[src/rtl/imem_loader_if.sv]
// ============================================================================
// imem_loader_if : byte-stream, control and IMemory write bundle of imem_loader
// Rev 1.0
// ============================================================================
`default_nettype none

interface imem_loader_if #(
   parameter int ADDR_W = 10
) ();
   logic              start;
   logic              in_valid;
   logic [7:0]        in_data;
   logic              in_ready;
   logic              imem_we;
   logic [ADDR_W-1:0] imem_addr;
   logic [31:0]       imem_wdata;
   logic              cpu_hold;
   logic              done;
   logic              error;

   modport slave (
      input  start, in_valid, in_data,
      output in_ready, imem_we, imem_addr, imem_wdata, cpu_hold, done, error
   );

   modport master (
      output start, in_valid, in_data,
      input  in_ready, imem_we, imem_addr, imem_wdata, cpu_hold, done, error
   );
endinterface

`default_nettype wire

[src/rtl/imem_loader.sv]
// ============================================================================
// imem_loader : length-prefixed byte stream -> 32-bit IMemory words from addr 0
// Rev 1.0
// ============================================================================
`default_nettype none

module imem_loader #(
   parameter int ADDR_W = 10
) (
   input  wire logic    clock,
   input  wire logic    reset_n,
   imem_loader_if.slave bus
);
   localparam logic [16:0] c_DEPTH = 17'd1 << ADDR_W;

   typedef enum logic [2:0] {
      S_IDLE   = 3'd0,
      S_LEN_HI = 3'd1,
      S_LEN_LO = 3'd2,
      S_DATA   = 3'd3,
      S_WRITE  = 3'd4,
      S_DONE   = 3'd5,
      S_ERR    = 3'd6
   } state_t;

   state_t            r_state;
   logic [7:0]        r_len_hi;
   logic [15:0]       r_len;
   logic [15:0]       r_word_cnt;
   logic [1:0]        r_byte_cnt;
   logic [23:0]       r_word;
   logic              r_in_ready;
   logic              r_we;
   logic [ADDR_W-1:0] r_addr;
   logic [31:0]       r_wdata;
   logic              r_hold;
   logic              r_done;
   logic              r_error;

   logic              w_xfer;
   logic [15:0]       w_len;
   logic [15:0]       w_word_nxt;

   assign w_xfer     = bus.in_valid & r_in_ready;
   assign w_len      = {r_len_hi, bus.in_data};
   assign w_word_nxt = r_word_cnt + 16'd1;

   // Outputs are registered alongside the state, so each is set on entry to the
   // state that owns it rather than decoded from r_state.
   always_ff @(posedge clock or negedge reset_n) begin
      if (!reset_n) begin
         r_state    <= S_IDLE;
         r_len_hi   <= 8'd0;
         r_len      <= 16'd0;
         r_word_cnt <= 16'd0;
         r_byte_cnt <= 2'd0;
         r_word     <= 24'd0;
         r_in_ready <= 1'b0;
         r_we       <= 1'b0;
         r_addr     <= '0;
         r_wdata    <= 32'd0;
         r_hold     <= 1'b1;
         r_done     <= 1'b0;
         r_error    <= 1'b0;
      end else begin
         r_we <= 1'b0;
         case (r_state)
            S_IDLE: begin
               if (bus.start) begin
                  r_state    <= S_LEN_HI;
                  r_in_ready <= 1'b1;
               end
            end
            S_LEN_HI: begin
               if (w_xfer) begin
                  r_len_hi <= bus.in_data;
                  r_state  <= S_LEN_LO;
               end
            end
            S_LEN_LO: begin
               if (w_xfer) begin
                  r_len      <= w_len;
                  r_word_cnt <= 16'd0;
                  r_byte_cnt <= 2'd0;
                  if (w_len == 16'd0) begin
                     r_state    <= S_DONE;
                     r_in_ready <= 1'b0;
                     r_done     <= 1'b1;
                     r_hold     <= 1'b0;
                  end else if ({1'b0, w_len} > c_DEPTH) begin
                     r_state    <= S_ERR;
                     r_in_ready <= 1'b0;
                     r_error    <= 1'b1;
                  end else begin
                     r_state <= S_DATA;
                  end
               end
            end
            S_DATA: begin
               if (w_xfer) begin
                  r_word     <= {r_word[15:0], bus.in_data};
                  r_byte_cnt <= r_byte_cnt + 2'd1;
                  // byte_cnt wraps back to 0 here, ready for the next word
                  if (r_byte_cnt == 2'd3) begin
                     r_state    <= S_WRITE;
                     r_in_ready <= 1'b0;
                     r_we       <= 1'b1;
                     r_addr     <= r_word_cnt[ADDR_W-1:0];
                     r_wdata    <= {r_word, bus.in_data};
                  end
               end
            end
            S_WRITE: begin
               r_word_cnt <= w_word_nxt;
               if (w_word_nxt == r_len) begin
                  r_state <= S_DONE;
                  r_done  <= 1'b1;
                  r_hold  <= 1'b0;
               end else begin
                  r_state    <= S_DATA;
                  r_in_ready <= 1'b1;
               end
            end
            S_DONE: begin
               if (bus.start) begin
                  r_state    <= S_LEN_HI;
                  r_in_ready <= 1'b1;
                  r_done     <= 1'b0;
                  r_hold     <= 1'b1;
               end
            end
            S_ERR: begin
               if (bus.start) begin
                  r_state    <= S_LEN_HI;
                  r_in_ready <= 1'b1;
                  r_error    <= 1'b0;
               end
            end
            default: begin
               r_state    <= S_IDLE;
               r_in_ready <= 1'b0;
            end
         endcase
      end
   end

   assign bus.in_ready   = r_in_ready;
   assign bus.imem_we    = r_we;
   assign bus.imem_addr  = r_addr;
   assign bus.imem_wdata = r_wdata;
   assign bus.cpu_hold   = r_hold;
   assign bus.done       = r_done;
   assign bus.error      = r_error;
endmodule

`default_nettype wire

[src/flat_wrapper.sv]
// flat-port wrapper written by rule: the top's interface ports become plain ports
module imem_loader_flat 
#(
   parameter int ADDR_W = 10
)
  (clock, reset_n, bus_start, bus_in_valid, bus_in_data, bus_in_ready, bus_imem_we, bus_imem_addr, bus_imem_wdata, bus_cpu_hold, bus_done, bus_error);
  imem_loader_if #(.ADDR_W(ADDR_W)) bus_i ();
  input  wire logic clock;
  input  wire logic reset_n;
  input wire logic [$bits(bus_i.start)-1:0] bus_start;
  input wire logic [$bits(bus_i.in_valid)-1:0] bus_in_valid;
  input wire logic [$bits(bus_i.in_data)-1:0] bus_in_data;
  output wire logic [$bits(bus_i.in_ready)-1:0] bus_in_ready;
  output wire logic [$bits(bus_i.imem_we)-1:0] bus_imem_we;
  output wire logic [$bits(bus_i.imem_addr)-1:0] bus_imem_addr;
  output wire logic [$bits(bus_i.imem_wdata)-1:0] bus_imem_wdata;
  output wire logic [$bits(bus_i.cpu_hold)-1:0] bus_cpu_hold;
  output wire logic [$bits(bus_i.done)-1:0] bus_done;
  output wire logic [$bits(bus_i.error)-1:0] bus_error;
  assign bus_i.start = bus_start;
  assign bus_i.in_valid = bus_in_valid;
  assign bus_i.in_data = bus_in_data;
  assign bus_in_ready = bus_i.in_ready;
  assign bus_imem_we = bus_i.imem_we;
  assign bus_imem_addr = bus_i.imem_addr;
  assign bus_imem_wdata = bus_i.imem_wdata;
  assign bus_cpu_hold = bus_i.cpu_hold;
  assign bus_done = bus_i.done;
  assign bus_error = bus_i.error;
  imem_loader #(.ADDR_W(ADDR_W)) u_core (.clock(clock), .reset_n(reset_n), .bus(bus_i));
endmodule
[config.mk]
export PLATFORM = asap7
export DESIGN_NAME = imem_loader_flat
export DESIGN_NICKNAME = d
export VERILOG_FILES = /design/src/rtl/imem_loader_if.sv /design/src/rtl/imem_loader.sv /design/src/flat_wrapper.sv
export SDC_FILE = /design/constraint.sdc
export NUM_CORES = 1
export LEC_CHECK = 0
export BUFFER_PORTS_ARGS = -buffer_cell BUFx2_ASAP7_75t_R
export CAP_MARGIN = 10
export CORE_ASPECT_RATIO = 0.75
export CORE_UTILIZATION = 45
export CORNER = BC
export CTS_CLUSTER_DIAMETER = 25
export DETAILED_ROUTE_END_ITERATION = 12
export PLACE_DENSITY_LB_ADDON = 0.05
export SLEW_MARGIN = 20
export SYNTH_ARGS = -nofsm -noshare
export SYNTH_HDL_FRONTEND = slang
export SYNTH_SLANG_ARGS = --single-unit
[constraint.sdc]
# times in ps, capacitances in fF
create_clock -name clock -period 740 [get_ports clock]
set_input_delay 148 -clock clock [delete_from_list [all_inputs] [get_ports clock]]
set_output_delay 148 -clock clock [all_outputs]
set_load 0.5 [all_outputs]
==> results.toml <==
[die]
io_pins = 59
core_um2 = 191
fp.dieW_um = 18.1
start_util_pct = 45.8
rows = 44
die_y_um = 14.1
dieArea_um2 = 254

[route]
routed_wl_mm = 1.71
postRouteAntennaNets = 0
wl_per_cell_um = 2.01
vias = 5807
drcViolationCount = 0
drt_pass1_iterations = 4
avgViaCountPerCell = 6.84
drtIter0Drc = 132

[layout]
mostFrequentLayoutCells = "DFFASRHQNx1 (116), TIEHIx1 (116), INVx1 (68), OA21x2 (62)"
multi_input_area_um2 = 36.8
post-route-util_pct = 53.5
regArea_um2 = 44.0
diodes = 0
areaGrowthSynthToFinish_pct = 16.8
fin_cells = 849
finalNetCount = 760
drive_gt1_share_pct = 27.3
fillers = 1033
final_cell_area_um2 = 102

[synthesis]
synth-compound-area-share_pct = 20.5
synthesis.area_um2 = 87.3
yosys_warnings = 1
synth_cell_type_count = 34
synthSimpleGateAreaFrac_pct = 18.5
ys_seq_area_share_pct = 50.4
synth_cells = 593
synthAdderAreaFrac_pct = 0
synth_xor_area_share_pct = 3.12
synth_seq_cells = 116
syn_avg_cell_area_um2 = 0.147
synth_comb_area_leader = "compound AO/OA/AOI/OAI gates"

[clock_network]
clock_latency_ps = 62
cts_tree = "built"
ctsRootBufferMaster = "BUFx4"
cts_made_buffers = 17
postCtsSetupBuffers = 0
holdBufCountCts = 0
cts_resized = 0
path_clk_slew_ps = 11
cts.sinks = 116
htree_levels = 4
clock_path_buffers = 2

[setup_path]
critPathArrivalTime_ps = 495
path_max_fanout = 58
r2r-end = "u_core.bus.imem_addr[5]"
reg2regPathDepth = 7
crit_path_end_kind = "register"
worstReg2RegStart = "u_core.r_state[0]"
cp_cell_sequence = "INVx1 -> NAND2x1 -> OR3x1 -> INVx2 -> BUFx3 -> NAND2x1 -> OA21x2"
crit_top_cell = "NAND2x1"
crit_buf_inv = 3
worstSetupStartpointType = "register"
cpMaxStageDelayCell = "DFFASRHQNx1"
crit_type = "register to register"
cpPeakStageDelay_ps = 96
cpLargestDelayFamily = "buffers and inverters"
cp_num_cells = 7
required_ps = 786
r2r_slack_ps = 291

[global_route]
grt_overflow = 0
grt_pass1_vias = 5177
grt_usage_pct = 8.39
grt_pass1_wl_mm = 2.67
grt_max_degree = 65

[sta]
holdWs_ps = 40.9
setup_viol = 0
min_period_ps = 449
finalHoldViolCount = 0
finalCritPeriodShare_pct = 60.7
max_freq_ghz = 2.23
slew_violations = 0
finalClockSkew_ps = 4.13
worst_pin_slew_ps = 179
finalSetupTns_ps = 0
rsz0062_at_grt = "no"
maxSlewHeadroom_pct = 44.1
layout_setup_ws_ps = 291

[placed_design]
numPortBuffers = 58
place_ws_ps = 253
placed_area_um2 = 96.0
detailed_place_hpwl_mm = 1.19
placed_cells = 815
place_congestion = 0.553

[worst_hold_path]
whs_path_depth = 1
hold_start = "u_core.r_word[21]"
min_to = "u_core.r_word[21]"
hp-class = "register to register"

[pwr]
leakage_nw = 50.2
vdd_ir_drop_max_mv = 3.88
power_mw = 1.14
power.density_mw_per_mm2 = 11200

[outcome]
status = "completed"

[flow_run]
cap_violations = 0
-- worst max-delay path by stage --
stage,to,start
3_3_place_gp,u_core.bus.imem_addr[8],bus_in_valid
3_5_place_dp,u_core.bus.imem_addr[6],bus_in_valid
6_report,u_core.bus.imem_addr[5],u_core.r_state[0]
4_1_cts,u_core.bus.imem_addr[6],bus_in_valid
5_1_grt,u_core.bus.imem_addr[7],u_core.r_state[0]
2_1_floorplan,u_core.bus.imem_wdata[13],bus_in_valid
-- metal layers --
metal	global-route usage, %	routed length [um]
M2	21.9	762
M6	0	0
M4	2.16	146
M5	2.58	42
M3	14.9	759
M7	0	0
-- registers in the layout, indices dropped and copies added (netlist names) --
register and count:
u_core.bus.imem_wdata 32, u_core.r_word 24, u_core.r_len 16, u_core.r_word_cnt 16, u_core.bus.imem_addr 10, u_core.r_len_hi 8, u_core.r_state 3, u_core.r_byte_cnt 2
u_core.bus.cpu_hold 1, u_core.bus.done 1, u_core.bus.error 1, u_core.bus.imem_we 1, u_core.bus.in_ready 1
-- Yosys cell counts --
master / count / share of area [%]
XNOR2x2: 11 / 2.0
OA31x2: 1 / 0.25
AO211x2: 1 / 0.27
NOR3x1: 1 / 0.18
AOI211x1: 1 / 0.20
AO21x1: 44 / 4.4
OAI22x1: 3 / 0.50
OR4x1: 13 / 1.5
AND5x1: 1 / 0.13
AND4x1: 2 / 0.23
NOR2x1: 19 / 1.9
TIEHIx1: 1 / 0.050
AO21x2: 1 / 0.12
AOI22x1: 2 / 0.33
BUFx2: 26 / 2.2
INVx1: 68 / 3.4
AND2x2: 14 / 1.4
NAND2x1: 58 / 5.8
AOI21x1: 26 / 3.5
AO32x1: 4 / 0.53
AO221x1: 1 / 0.17
OA211x2: 6 / 0.80
AO22x1: 3 / 0.45
XOR2x2: 6 / 1.1
OR5x1: 6 / 0.80
BUFx3: 14 / 1.4
OAI21x1: 13 / 1.7
OR2x2: 9 / 0.90
OA21x2: 62 / 7.2
DFFASRHQNx1: 116 / 50
OR3x1: 22 / 2.2
AND3x1: 34 / 3.4
BUFx6f: 2 / 0.33
INVx2: 2 / 0.13
-- cell families after synthesis --
logic type                count (synthesis)
AOI/OAI and AO/OA                       168
xor gates and xnor gates                 17
buffers and inverters                   112
DFF                                     116
other                                     1
and+or+nand+nor                         179
-- where the power goes --
part | internal, mW | switching [mW] | total, mW
Clock | 0.179 | 0.108 | 0.287
Sequential | 0.357 | 0.0931 | 0.450
Combinational | 0.219 | 0.185 | 0.403
Total | 0.755 | 0.386 | 1.14
-- layout make-up --
type,count,share of cell area (%)
clock inverters,9,0.758
well taps,88,2.52
repair buffers,63,5.03
flip-flops and latches,116,43.1
multi-input cells,364,36.1
tie cells,116,4.98
clock buffers,23,4.50
inverters,70,3.03
Power figures use the tool's default switching activity.
